===== src/rtl/mem_bus_arbiter.sv =====
// Round-robin arbiter and sequencer for the shared 512x16 main memory.
// Four cache controllers compete for one serialized read or write slot.
// A grant is latched in IDLE, the memory is accessed in ACCESS after
// MEM_LAT wait cycles, and DONE pulses ack back to the granted requester.
module mem_bus_arbiter #(
    parameter int NREQ    = 4,
    parameter int MEM_LAT = 1
) (
    input  logic                 clk,
    input  logic                 reset_n,
    input  logic [NREQ-1:0]      req,
    input  logic [NREQ-1:0]      we,
    input  logic [9*NREQ-1:0]    addr,
    input  logic [16*NREQ-1:0]   wdata,
    output logic [NREQ-1:0]      ack,
    output logic [15:0]          rdata,
    output logic                 busy,
    output logic [1:0]           grant_id,
    output logic [8:0]           mem_address_read,
    input  logic [15:0]          mem_readed,
    output logic                 mem_write,
    output logic [8:0]           mem_address_write,
    output logic [15:0]          mem_data_write
);

    typedef enum logic [1:0] {
        IDLE   = 2'd0,
        ACCESS = 2'd1,
        DONE   = 2'd2
    } state_t;

    localparam logic [2:0] LAT_INIT = 3'(MEM_LAT);

    state_t      state;
    state_t      state_nxt;
    logic [1:0]  id;
    logic [1:0]  last;
    logic [1:0]  sel;
    logic [1:0]  idx;
    logic        sel_valid;
    logic [2:0]  cnt;
    logic        lat_we;
    logic [8:0]  lat_addr;
    logic [15:0] lat_wdata;

    // Round-robin pick: first requesting index after the last one served.
    always_comb begin
        sel       = '0;
        idx       = '0;
        sel_valid = 1'b0;
        for (int unsigned k = 1; k <= 4; k++) begin
            idx = last + 2'(k);
            if (!sel_valid && req[idx]) begin
                sel       = idx;
                sel_valid = 1'b1;
            end
        end
    end

    // State register.
    always_ff @(posedge clk or negedge reset_n) begin
        if (!reset_n) begin
            state <= IDLE;
        end else begin
            state <= state_nxt;
        end
    end

    // Next-state decode plus state-derived ack, write strobe and busy.
    always_comb begin
        state_nxt = state;
        ack       = '0;
        mem_write = 1'b0;
        busy      = (state != IDLE);
        unique case (state)
            IDLE: begin
                if (sel_valid) begin
                    state_nxt = ACCESS;
                end
            end
            ACCESS: begin
                if (cnt == '0) begin
                    mem_write = lat_we;
                    state_nxt = DONE;
                end
            end
            DONE: begin
                ack[id]   = 1'b1;
                state_nxt = IDLE;
            end
            default: begin
                state_nxt = IDLE;
            end
        endcase
    end

    // Grant latch, wait counter, read capture and round-robin pointer.
    always_ff @(posedge clk or negedge reset_n) begin
        if (!reset_n) begin
            id        <= '0;
            last      <= 2'd3;
            cnt       <= '0;
            lat_we    <= 1'b0;
            lat_addr  <= '0;
            lat_wdata <= '0;
            rdata     <= '0;
        end else begin
            unique case (state)
                IDLE: begin
                    if (sel_valid) begin
                        id        <= sel;
                        cnt       <= LAT_INIT;
                        lat_we    <= we[sel];
                        lat_addr  <= addr[9*sel +: 9];
                        lat_wdata <= wdata[16*sel +: 16];
                    end
                end
                ACCESS: begin
                    if (cnt != '0) begin
                        cnt <= cnt - 3'd1;
                    end else if (!lat_we) begin
                        rdata <= mem_readed;
                    end
                end
                DONE: begin
                    last <= id;
                end
                default: begin
                end
            endcase
        end
    end

    assign grant_id          = id;
    assign mem_address_read  = lat_addr;
    assign mem_address_write = lat_addr;
    assign mem_data_write    = lat_wdata;

endmodule


===== config.mk =====
export PLATFORM = ihp-sg13g2
export DESIGN_NAME = mem_bus_arbiter
export DESIGN_NICKNAME = d
export VERILOG_FILES = /design/src/rtl/mem_bus_arbiter.sv
export SDC_FILE = /design/constraint.sdc
export NUM_CORES = 1
export LEC_CHECK = 0
export ABC_CLOCK_PERIOD_IN_PS = 2860
export BUFFER_PORTS_ARGS = -buffer_cell sg13g2_buf_2
export CAP_MARGIN = 25
export CORE_UTILIZATION = 49
export DETAILED_ROUTE_END_ITERATION = 8
export GPL_TIMING_DRIVEN = 0
export PLACE_DENSITY = 0.87
export SLEW_MARGIN = 40
export SYNTH_ARGS = -nofsm -noshare
export SYNTH_HDL_FRONTEND = slang
export SYNTH_SLANG_ARGS = --single-unit

===== constraint.sdc =====
create_clock -name clk -period 2.86 [get_ports clk]
set_clock_uncertainty 0.05 [all_clocks]
set_input_delay 0.143 -clock clk [delete_from_list [all_inputs] [get_ports clk]]
set_output_delay 0.143 -clock clk [all_outputs]
set_load 0.1 [all_outputs]

# Word-level counts from Yosys, hierarchy flattened
# Index checks and enable logic that the tools add are counted.
# totals
ff_bits	51
word_cells	74
# op_classes
add_sub_neg	4
mul	1
magnitude_cmp	7
n_eq_ne	5
n_shift	2
mux	29
bitwise_logic	2
n_reduce_logical	16
# ops
operator	n
64-bit by 7-bit variable part select with 16-bit output	1
36-bit by 7-bit variable part select with 9-bit output	1
2-bit by 3-bit < comparator with 1-bit output (second input constant)	6
1-bit 2-to-1 mux	12
2-bit 2-to-1 mux	6
1-bit binary-select mux with 2-bit select	5
4-bit by 2-bit multiplier with 6-bit output (first input constant)	1
3-bit 2-to-1 mux	2
2-bit != test (second input constant)	3
3-bit case mux with 2 select lines	1
3-bit AND reduction	2
2-bit adder (second input constant)	2
1-bit logical AND	4
4-bit 2-to-1 mux	1
2-bit case mux with 2 select lines	1
2-bit AND reduction	2
2-bit nonzero test	2
1-bit zero test	3
3-bit zero test	1
3-bit nonzero test	1
3-bit by 1-bit subtractor with 3-bit output (second input constant)	1
2-bit by 1-bit adder with 2-bit output (second input constant)	1
1-bit demux with 2-bit select	1
2-bit by 1-bit == test with 1-bit output (second input constant)	1
4 further kinds	5

# Logic depth before layout (Yosys ltp)
# Gate-level depths: netlist (run 1).
# depth
depth_word	15
depth_mapped	8
ltp_nobuf	6

# Least setup slack after synthesis (run 1)
# No wires, ideal clock.
# synth_timing
path_type	register -> output
start	reg id[0] (netlist: grant_id[0])
end	out ack[3]
arrival_ns	1.565
t_required_ns	2.667
setup_slack_ns	1.102
stages_incl_launch_ff	3
n_path_buf	0
path_cell_list	dfrbpq_1 > inv_1 > nor3_1
# synth_between
elab_chain_cells	5
word_cells_on_any_way	6
# synth_lines
item	line	rtl
start, declared	36	logic [1:0] id;
start signal, assigned	111	id <= sel;
2-bit by 3-bit < comparator with 1-bit output (implied by the code) / 2-bit by 1-bit greater-or-equal comparator with 1-bit output (equally long branches)	88	ack[id] = 1'b1;
1-bit logical AND (implied by the code)	88	
1-bit 2-to-1 mux (implied by the code)	88	
1-bit demux with 2-bit select (*)	88	
4-bit 2-to-1 mux (*)	75	unique case (state)
end, declared	15	output logic [NREQ-1:0] ack,
# Every way passes the cells marked *; elsewhere a longest branch is shown, timed or not.

# Final worst setup path (run 1)
# layout_timing
start	reg last[0]
end	reg lat_wdata[3] (netlist: mem_data_write[3])
# layout_between
elab_chain_cells	14
word_cells_on_any_way	27
# layout_lines
item	line	rtl
start, declared	37	logic [1:0] last;
start signal, assigned	126	last <= id;
2-bit by 1-bit adder with 2-bit output	52	idx = last + 2'(k);
1-bit binary-select mux with 2-bit select	53	if (!sel_valid && req[idx]) begin
1-bit 2-to-1 mux (implied by the code)	53	
1-bit 2-to-1 mux	53	
1-bit zero test	53	
1-bit logical AND	53	
1-bit 2-to-1 mux	53	
1-bit zero test	53	
1-bit logical AND	53	
1-bit 2-to-1 mux	53	
1-bit zero test	53	
1-bit logical AND	53	
2-bit 2-to-1 mux / 1-bit 2-to-1 mux (equally long branches)	53	
64-bit by 7-bit variable part select with 16-bit output / 2-bit AND reduction (equally long branches)	-	
end signal, assigned	115	lat_wdata <= wdata[16*sel +: 16];
end, declared	44	logic [15:0] lat_wdata;
# Parallel ways exist; a longest one is shown, timed or not. The select of a mux whose other input is x is not followed.
# A chain may end at the register's enable or synchronous reset.

==> metrics.yaml, run 1 <==
placed_design:
  place_area_um2: 6940
  dp_hpwl_mm: 12.6
  routabilityCongestion: 0.593
  port_buffers: 183
setup_path:
  cpLargestDelayFamily: "simple AND/OR/NAND/NOR gates"
  cp-start-kind: "flip-flop"
  cp.arrival_ns: 1.70
  cpMaxStageDelayCell: "dfrbpq_1"
  crit_chain: "nand3b_1 -> and3_1 -> nor3_1 -> nor2b_1 -> buf_2 -> buf_1 -> buf_2 -> buf_1 -> a22oi_1 -> nand2_1"
  critPathKind: "flip-flop to flip-flop"
  cp.buffers_inverters: 4
  endpoint_kind: "flip-flop"
  critPathMaxFanout: 8
  critical_path.max_stage_delay_ns: 0.23
  required_ns: 2.91
timing:
  rsz0062_at_grt: "false"
  drv_slew: 0
  timing.hold.ws_ns: 0.0534
  hold_viol: 0
  fmax_mhz: 609
  post-route-period-util_pct: 57.5
  slew-limit-headroom_pct: 86.2
  drv_fanout: 0
  worst_pin_slew_ns: 0.345
  setup_viol: 0
  fin_crit_ns: 1.64
  fin_tns_setup_ns: 0
layout:
  layout_common_cells: "189 x buf_2, 63 x mux2_1, 53 x nand2_1, 51 x dfrbpq_1, 35 x buf_1"
  nets: 614
  drive_above_1_share_pct: 43.8
  nFillCells: 490
  syn2layout_area_growth_pct: 38.8
  stdcell_area_um2: 7100
  n_antenna_cell: 0
  final_common_cell: "buf_2"
power_and_ir_drop:
  peakVddDrop_mv: 5.90
  leakagePower_nw: 231
  fin_total_pwr_mw: 4.45
  p_per_area_nw_per_um2: 626
synth:
  syn_area_per_cell_um2: 18.9
  synth.yosys.seq_area_share_pct: 48.8
  synthSimpleGateAreaFrac_pct: 13.3
  synth_area_leader_cell: "dfrbpq_1"
  synth_xor_area_share_pct: 0
  ys_types: 27
  syn_area_um2: 5120
  netlist_instances: 271
  synth.area.mux_share_pct: 24.7
  yosys_register_bits: 51
  synth-compound-area-share_pct: 7.78
  synth_warnings: 1
  synthTopCellsByArea: "dfrbpq_1 49%, mux2_1 22%, nand2_1 7.5%, a22oi_1 5.9%, mux2_2 2.3%"
  yosysTopAreaCellShare_pct: 48.8
  synth_comb_area_leader: "multiplexers"
  synth_nets: 397
floorplan:
  num_rows: 26
  die-area_um2: 18800
  pin_count: 184
  core_area_um2: 10000
  well_tap_count: 0
  start_util_pct: 51.2
  die_w_um: 137
  die_h_um: 137
detailed_routing:
  totalWireLength_mm: 14.5
  wl_per_cell_um: 29.6
  vias_per_cell: 5.68
  ant_nets: 0
  first_pass_iters: 4
  remaining_drc_errors: 0
  route.vias.total: 2787
  drt_iter0_markers: 89
global_routing:
  globalRouteOverflowTotal: 0
  grt_pass1_wl_mm: 21.4
  grt_pass1_vias: 2884
  grt_max_degree: 9
  antenna_found_initial: 0
  track_usage_pct: 10.2
clock_network:
  cts.sinks: 51
  cts_buffer_depth: 2
  numCtsBuffers: 9
  clock-root-buffer: "buf_4"
  ctsHoldBuffers: 0
  clk_latency_ns: 0.22
  cts_tree: "done"
  htreeDepth: 3
  clkTransAtPathRegs_ns: 0.05
  postCtsSetupBuffers: 0
  cts_resized: 0
flow_run:
  maxCapViolCount: 0
run_status:
  status: "completed"
hold_path:
  hold_class: "input port to flip-flop"
## logic make-up (layout without fill, tap and decap cells)
logic type | after synthesis | in the layout
buffers and inverters | 29 | 249
flip-flops | 51 | 51
AND/OR/NAND/NOR | 84 | 84
AO/OA/AOI/OAI | 38 | 38
multiplexers | 69 | 69
## flip-flops by register name, summed over array words and instances, names as in the netlist
| register | cells |
|---|---|
| mem_address_read | 9 |
| grant_id | 2 |
| last | 2 |
| rdata | 16 |
| mem_data_write | 16 |
| state | 2 |
| cnt | 3 |
| lat_we | 1 |
## path summary, 6_finish.rpt
path                                     from                   to  slack, ns  cells past startpoint
setup / recovery                      last[0]    mem_data_write[3]       1.22                     10
hold / removal                  mem_readed[9]             rdata[9]       0.05                      2
setup reg to reg                      last[0]    mem_data_write[3]       1.22                     10
hold reg to reg            mem_data_write[12]   mem_data_write[12]       0.24                      2
max in group asynchronous             reset_n               cnt[0]       2.19                      3
min in group asynchronous             reset_n  mem_address_read[2]       0.26                      2
## layer usage
metal	track usage, %	routed length, um
Metal5	0	0
Metal4	0.171	438
Metal3	13.2	5340
Metal2	29.5	8750
## power breakdown
group,switching [mW],total [mW],internal [mW]
registers,0.132,1.57,1.44
logic,1.83,2.60,0.763
clock network,0.153,0.275,0.121
total,2.12,4.45,2.33
## cell usage after synthesis (all sizes together)
| master | count |
|---|---|
| buf | 25 |
| dfrbpq | 51 |
| nor4 | 1 |
| nand2 | 53 |
| nand3b | 1 |
| nand2b | 5 |
| nor3 | 4 |
| or3 | 1 |
| o21ai | 4 |
| or2 | 3 |
| a21o | 1 |
| and2 | 1 |
| nor2b | 4 |
| mux2 | 69 |
| a21oi | 5 |
| and3 | 2 |
| nand3 | 1 |
| inv | 4 |
| nor2 | 8 |
| a22oi | 28 |
## layout make-up
class                      count  area [um^2]  area share (%)
timing repair buffer         206         1830            25.7
sequential                    51         2500            35.2
multi-input combinational    191         2340            33.0
inverter                       4         21.8           0.307
buffer                        25          252            3.55
clock inverter                 5         27.2           0.383
clock buffer                   9          131            1.84
## per-stage QoR
step                std cells  setup WS, ns  utilization, %
detailed placement        477          1.25            69.4
global placement          454          1.56            67.8
floorplan                 271          1.10               -
global route              491          1.06            71.0
finish                    491          1.22            71.0
CTS                       491          1.24            71.0
No activity file was read; power rests on OpenSTA's default activity.
==> inputs of run 2 (changes only) <==
- ABC_AREA: default -> 1
- ABC_CLOCK_PERIOD_IN_PS: 2860 -> 1450
- CORE_UTILIZATION: 49 -> 43
- PLACE_DENSITY: 0.87 -> 0.78
- clock period: 2.86 -> 1.45 ns (I/O delays scaled with it)
==> run 2 against run 1 <==
  * The run now ends with negative setup slack unresolved
  * Clock-buffer cell count unchanged
  * Via count up 39%
  * Fmax up 1.7%
  * Synthesized cell count up 72%
  * Cell area up 28%
  * First-iteration DRC count rose to 2.9 times the previous value
  * Combinational power rose to 3.5 times the previous value
  * Global-route usage up 0.19 points
==> metrics.yaml, run 2 <==
layout:
  syn2layout_area_growth_pct: 54.4  # was 38.8%
  layout_common_cells: "196 x buf_2, 139 x nand2_1, 74 x inv_1, 50 x dfrbpq_1, 47 x o21ai_1"  # was 189 x buf_2, 63 x mux2_1, 53 x nand2_1, 51 x dfrbpq_1, 35 x buf_1
  finalNonFillerCells: 736  # was 491
  final_common_cell: "buf_2"  # unchanged
  stdcell_area_um2: 9080  # was 7100 um^2
  final_util_pct: 68.7  # was 71.0%
  nets: 859  # was 614
  nFillCells: 689  # was 490
  drive_above_1_share_pct: 37.6  # was 43.8%
  n_antenna_cell: 0  # unchanged
synth:
  synthMostInstantiatedCell: "nand2_1"  # was mux2_1
  synthTopCellsByCount: "161 x nand2_1, 71 x inv_1, 51 x dfrbpq_1"  # was 63 x mux2_1, 53 x nand2_1, 51 x dfrbpq_1
  synth.yosys.seq_area_share_pct: 42.5  # was 48.8%
  ys_types: 23  # was 27
  yosysTopAreaCellShare_pct: 42.5  # was 48.8%
  syn_area_um2: 5880  # was 5120 um^2
  netlist_instances: 467  # was 271
  synthTopCellsByArea: "dfrbpq_1 42%, nand2_1 20%, o21ai_1 7.2%, nand3_1 6.9%, inv_1 6.6%"  # was dfrbpq_1 49%, mux2_1 22%, nand2_1 7.5%, a22oi_1 5.9%, mux2_2 2.3%
  yosys_register_bits: 51  # unchanged
  syn_area_per_cell_um2: 12.6  # was 18.9 um^2
  synth_area_leader_cell: "dfrbpq_1"  # unchanged
  synth_nets: 593  # was 397
  ys.flop_type: "dfrbpq_1"  # unchanged
  synth_warnings: 1  # unchanged
clock_network:
  numCtsBuffers: 9  # unchanged
  htreeDepth: 3  # unchanged
  clkTransAtPathRegs_ns: 0.05  # about the same
  clk_latency_ns: 0.24  # was 0.22 ns
  cts.sinks: 51  # unchanged
  cts_buffer_depth: 2  # unchanged
  cts_tree: "done"  # unchanged
  clock-root-buffer: "buf_4"  # unchanged
setup_path:
  endpoint: "mem_address_read[5]"  # was mem_data_write[3]
  critical_path.max_stage_delay_ns: 0.20  # was 0.23 ns
  endpoint_kind: "flip-flop"  # unchanged
  cp.arrival_ns: 1.69  # was 1.70 ns
  crit_chain: "buf_8 -> buf_16 -> nand2_2 -> nand3_1 -> nand2_1 -> nand2_2 -> nand3_1 -> nand2_2 -> buf_8 -> buf_16 -> buf_8 -> buf_16 -> o21ai_1 -> nand2_1 -> nand3_1"  # was nand3b_1 -> and3_1 -> nor3_1 -> nor2b_1 -> buf_2 -> buf_1 -> buf_2 -> buf_1 -> a22oi_1 -> nand2_1
  cpLargestDelayFamily: "simple AND/OR/NAND/NOR gates"  # unchanged
  required_ns: 1.52  # was 2.91 ns
  cp-start-kind: "flip-flop"  # unchanged
  r2r_cells: 15  # was 10
  critPathKind: "flip-flop to flip-flop"  # unchanged
  cpMaxStageDelayCell: "dfrbpq_2"  # was dfrbpq_1
  r2r_start: "last[0]"  # unchanged
  critPathMaxFanout: 8  # unchanged
  setup.worst_path.start: "last[0]"  # unchanged
  r2r_slack_ns: -0.17  # was 1.22 ns
  timing.rr.end: "mem_address_read[5]"  # was mem_data_write[3]
  cp.buffers_inverters: 6  # was 4
  worst-path-stages: 15  # was 10
global_routing:
  grt_pass1_wl_mm: 27.2  # was 21.4 mm
  grt_max_degree: 9  # unchanged
  gr-usage-metal4_pct: 0.196  # was 0.171%
  grt_pass1_vias: 3908  # was 2,884
  globalRouteOverflowTotal: 0  # unchanged
  use_metal2_pct: 26.9  # was 29.5%
  grt-busiest-layer: "Metal2"  # unchanged
  track_usage_pct: 10.4  # was 10.2%
  antenna_found_initial: 0  # unchanged
  metal3_usage_pct: 15.8  # was 13.2%
floorplan:
  die_h_um: 152  # was 137 um
  pin_count: 184  # unchanged
  die-area_um2: 23100  # was 18,800 um^2
  num_rows: 30  # was 26
  start_util_pct: 44.5  # was 51.2%
  die_w_um: 152  # was 137 um
  core_area_um2: 13200  # was 10,000 um^2
  well_tap_count: 0  # unchanged
detailed_routing:
  remaining_drc_errors: 0  # unchanged
  first_pass_iters: 4  # unchanged
  ant_nets: 0  # unchanged
  vias_per_cell: 5.26  # was 5.68
  wl_metal2_mm: 10.0  # was 8.75 mm
  route.vias.total: 3875  # was 2,787
  wl_per_cell_um: 25.1  # was 29.6 um
  routed-wl-metal4_um: 572  # was 438 um
  drt_iter0_markers: 258  # was 89
  totalWireLength_mm: 18.5  # was 14.5 mm
  wl_metal3_mm: 7.82  # was 5.34 mm
timing:
  rsz0062_at_grt: "true"  # was false
  setup_viol: 26  # was 0
  fin_crit_ns: 1.62  # was 1.64 ns
  fmax_mhz: 619  # was 609 MHz
  post-route-period-util_pct: 111  # was 57.5%
  drv_slew: 0  # unchanged
  slew-limit-headroom_pct: 90.6  # was 86.2%
  worst_pin_slew_ns: 0.235  # was 0.345 ns
  finalWorstSetupSlack_ns: -0.166  # was 1.22 ns
  drv_fanout: 0  # unchanged
  hold_viol: 0  # unchanged
placed_design:
  dp_hpwl_mm: 14.3  # was 12.6 mm
  place_area_um2: 7790  # was 6940 um^2
  routabilityCongestion: 0.600  # was 0.593
  dp.cells: 681  # was 477
  port_buffers: 183  # unchanged
  pre_cts_ws_ns: -0.595  # was 1.25 ns
hold_path:
  hold_class: "input port to flip-flop"  # unchanged
  hp-start: "wdata[55]"  # was mem_readed[9]
power_and_ir_drop:
  peakVddDrop_mv: 62.9  # was 5.90 mV
  leakagePower_nw: 329  # was 231 nW
  p_per_area_nw_per_um2: 1400  # was 626 nW/um^2
run_status:
  violations: "negative setup slack"
  status: "complete, but fails checks"  # was completed
flow_run:
  maxCapViolCount: 0  # unchanged
[run 2: cell count changes after synthesis, sizes merged, moves of 28 or more]
cell	previous run	this run
nand3	1	45
mux2	69	16
a22oi	28	0
inv	4	72
nand2	53	165
o21ai	4	47
[run 2: repair_timing]
action                                 in CTS  in global routing
pin swaps                                  19                 24
endpoints found under the hold margin      16                  0
setup buffers                              16                 11
hold buffers                               16                  0
setup endpoints to repair                  32                 39
resized for setup                          86                 24
[run 2: area by class of cell]
class	count	area, um^2	share of cell area [%]
Multi-Input combinational cell	314	2830	31.2
Timing Repair Buffer	257	2780	30.6
Sequential cell	51	2500	27.5
Buffer	28	414	4.55
Inverter	72	401	4.41
Clock buffer	9	131	1.44
Clock inverter	5	27.2	0.300
[run 2: logic make-up after synthesis]
| logic type | synth area share, % |
|---|---|
| simple gates | 32.4 |
| flops | 42.5 |
| buf+inv | 11.5 |
| compound gates | 8.23 |
| xor+xnor | 0.493 |
| mux | 4.93 |
[run 2: worst register-to-register path: cells and delay by family, from the launching register on]
family / cells / stage delay, ns
AND/OR/NAND/NOR: 8 / 0.64
buffers and inverters: 6 / 0.50
AO/OA/AOI/OAI: 1 / 0.11
flip-flops: 1 / 0.20
[run 2: per-stage QoR]
step	setup TNS [ns]	hold WS [ns]	power, mW
2_1_floorplan	0	0.120	8.27
3_3_place_gp	-0.00515	0.209	9.67
3_5_place_dp	-14.14	0.211	10.1
4_1_cts	-1.18	0.0341	12.2
5_1_grt	-5.45	0.0303	13.4
6_report	-3.07	0.0481	12.8
[run 2: routing by layer]
layer	vias up	part of all wire (%)
Metal1	2025	-
Metal2	1742	54
Metal3	106	42
Metal4	2	3.1
Metal5	-	0.29
[run 2: report_power, final]
group / internal, mW / switching [mW] / total [mW]
logic: 3.50 / 5.51 / 9.01
clock network: 0.240 / 0.328 / 0.568
registers: 2.92 / 0.265 / 3.18
[run 2: worst min-delay path by stage]
stage / to / depth (start not counted) / slack [ns]
finish: mem_data_write[7] / 5 / 0.05
global route: mem_data_write[4] / 5 / 0.03
CTS: mem_data_write[7] / 5 / 0.03
detailed placement: cnt[2] / 2 / 0.21
global placement: cnt[2] / 2 / 0.21
floorplan: cnt[0] / 0 / 0.12
==> inputs of run 3 (changes only) <==
- PLACE_DENSITY: 0.78 -> 0.79
==> run 3 against run 2 <==
  * The run still ends with negative setup slack unresolved
  * Worst setup slack improved by 0.010 ns
  * Via count rose by 0.21%
  * Register-to-register slack barely moved
  * Highest routed layer is now Metal4
  * Fmax rose by 0.65%
  * Non-clock buffer count fell by 1
  * Clock power fell by 3%
==> metrics.yaml, run 3 (synthesis results as in run 2) <==
power_and_ir_drop:
  p_sw_mw: 6.05  # was 6.10 mW
  swShare_pct: 47.4  # was 47.8%
  peakVddDrop_mv: 39.9  # was 62.9 mV
  leakagePower_nw: 334  # was 329 nW
  clkPwrFrac_pct: 4.3  # was 4.5%
  combPwrFrac_pct: 70.7  # was 70.6%
  intPower_mw: 6.71  # was 6.66 mW
  seq_power_share_pct: 25.0  # was 24.9%
  p_per_area_nw_per_um2: 1400  # about the same
clock_network:
  numCtsBuffers: 9  # unchanged
  htreeDepth: 3  # unchanged
  clock-root-buffer: "buf_4"  # unchanged
  clkTransAtPathRegs_ns: 0.05  # about the same
  cts.sinks: 51  # unchanged
  cts_tree: "done"  # unchanged
  cts_buffer_depth: 2  # unchanged
  clk_latency_ns: 0.23  # was 0.24 ns
floorplan:
  pin_count: 184  # unchanged
  die-area_um2: 23100  # unchanged
  core_area_um2: 13200  # unchanged
  num_rows: 30  # unchanged
  die_w_um: 152  # unchanged
  well_tap_count: 0  # unchanged
  start_util_pct: 44.5  # unchanged
  die_h_um: 152  # unchanged
layout:
  nFillCells: 658  # was 689
  n_antenna_cell: 0  # unchanged
  stdcell_area_um2: 9100  # was 9080 um^2
  final_common_cell: "buf_2"  # unchanged
  layout_common_cells: "195 x buf_2, 141 x nand2_1, 74 x inv_1, 50 x dfrbpq_1, 47 x o21ai_1"  # was 196 x buf_2, 139 x nand2_1, 74 x inv_1, 50 x dfrbpq_1, 47 x o21ai_1
  drive_above_1_share_pct: 37.7  # was 37.6%
  syn2layout_area_growth_pct: 54.6  # was 54.4%
  nets: 858  # was 859
global_routing:
  use_metal2_pct: 26.7  # was 26.9%
  gr-usage-metal4_pct: 0.648  # was 0.196%
  grt_pass1_wl_mm: 27.2  # about the same
  globalRouteOverflowTotal: 0  # unchanged
  grt_max_degree: 9  # unchanged
  grt-busiest-layer: "Metal2"  # unchanged
  metal3_usage_pct: 15.2  # was 15.8%
  grt_pass1_vias: 3909  # was 3,908
  antenna_found_initial: 0  # unchanged
  track_usage_pct: 10.3  # was 10.4%
timing:
  worst_pin_slew_ns: 0.247  # was 0.235 ns
  finalWorstSetupSlack_ns: -0.156  # was -0.166 ns
  setup_viol: 26  # unchanged
  drv_fanout: 0  # unchanged
  fmax_mhz: 623  # was 619 MHz
  hold_viol: 0  # unchanged
  post-route-period-util_pct: 111  # about the same
  slew-limit-headroom_pct: 90.1  # was 90.6%
  drv_slew: 0  # unchanged
  rsz0062_at_grt: "true"  # unchanged
  fin_crit_ns: 1.61  # was 1.62 ns
flow_run:
  maxCapViolCount: 0  # unchanged
setup_path:
  critPathKind: "flip-flop to flip-flop"  # unchanged
  crit_top_cell: "nand2_2"
  crit_chain: "buf_8 -> buf_16 -> xor2_1 -> nand2_2 -> nand2_2 -> nand2_2 -> nand3_1 -> nand2_2 -> buf_8 -> buf_16 -> buf_8 -> buf_16 -> nand2_1 -> o21ai_1 -> nand2_1 -> nand3_1"  # was buf_8 -> buf_16 -> nand2_2 -> nand3_1 -> nand2_1 -> nand2_2 -> nand3_1 -> nand2_2 -> buf_8 -> buf_16 -> buf_8 -> buf_16 -> o21ai_1 -> nand2_1 -> nand3_1
  critPathMaxFanout: 8  # unchanged
  required_ns: 1.51  # was 1.52 ns
  endpoint_kind: "flip-flop"  # unchanged
  cp-start-kind: "flip-flop"  # unchanged
  critical_path.max_stage_delay_ns: 0.21  # was 0.20 ns
  cpMaxStageDelayCell: "dfrbpq_2"  # unchanged
  r2r_cells: 16  # was 15
  cp.arrival_ns: 1.66  # was 1.69 ns
placed_design:
  place_area_um2: 7790  # unchanged
  dp_hpwl_mm: 14.1  # was 14.3 mm
  pre_cts_ws_ns: -0.646  # was -0.595 ns
  routabilityCongestion: 0.600  # about the same
  port_buffers: 183  # unchanged
detailed_routing:
  remaining_drc_errors: 0  # unchanged
  totalWireLength_mm: 18.1  # was 18.5 mm
  route.vias.total: 3883  # was 3,875
  ant_nets: 0  # unchanged
  first_pass_iters: 4  # unchanged
  vias_per_cell: 5.28  # was 5.26
  drt_iter0_markers: 241  # was 258
  wl_per_cell_um: 24.7  # was 25.1 um
run_status:
  violations: "negative setup slack"  # unchanged
  status: "complete, but fails checks"  # unchanged
hold_path:
  hold_depth: 5  # unchanged
  hold_class: "input port to flip-flop"  # unchanged
## run 3: per-layer routing
layer | up-vias | wire, um
Metal3 | 137 | 7560
Metal5 | - | 0
Metal1 | 2013 | -
Metal2 | 1733 | 9790
Metal4 | 0 | 786
## run 3: through the flow
| step | setup TNS [ns] | std cells | power [mW] | utilization [%] | hold slack [ns] |
|---|---|---|---|---|---|
| after floorplan | 0 | 467 | 8.27 | - | 0.120 |
| after global placement | -0.000792 | 650 | 9.69 | 57.2 | 0.208 |
| after detailed placement | -15.57 | 681 | 10.1 | 58.9 | 0.219 |
| after CTS | -1.42 | 728 | 12.3 | 67.4 | 0.0376 |
| after global routing | -5.81 | 735 | 13.4 | 68.8 | 0.0401 |
| final | -3.14 | 735 | 12.8 | 68.8 | 0.0475 |
## run 3: path summary, 6_finish.rpt
check / slack (ns) / endpoint / from
max in group asynchronous: 0.38 / rdata[9] / reset_n
min: 0.05 / mem_data_write[11] / wdata[59]
min reg2reg: 0.25 / cnt[2] / cnt[2]
max reg2reg: -0.16 / lat_we / last[0]
max: -0.16 / lat_we / last[0]
min in group asynchronous: 0.11 / mem_data_write[5] / reset_n
## run 3: cell type report
cell class	instances	area (um^2)	area share (%)
Clock buffer	9	131	1.44
Multi-Input combinational cell	314	2830	31.1
Inverter	72	401	4.41
Timing Repair Buffer	255	2790	30.7
Buffer	29	415	4.57
Clock inverter	5	27.2	0.299
Sequential cell	51	2500	27.5
## run 3: power groups by stage
stage	registers [mW]	clock network (mW)	logic (mW)
final	3.18	0.551	9.02
after global routing	3.24	0.618	9.56
after CTS	3.18	0.561	8.56
after detailed placement	3.19	0	6.88
after global placement	3.18	0	6.51
after floorplan	5.06	0	3.21
## run 3: repair_timing
item	CTS	global route
resized for setup	89	21
setup buffers	17	9
endpoints found under the hold margin	16	0
gates cloned	0	0
pin swaps	20	12
endpoints found under the setup margin	32	39
hold buffers	16	0
## run 3: critical path, delay by kind of cell (launching register included)
kind | cells | cell delay (ns)
AOI/OAI and AO/OA | 1 | 0.05
xor gates and xnor gates | 1 | 0.16
buffers and inverters | 6 | 0.49
DFF | 1 | 0.21
and+or+nand+nor | 8 | 0.51
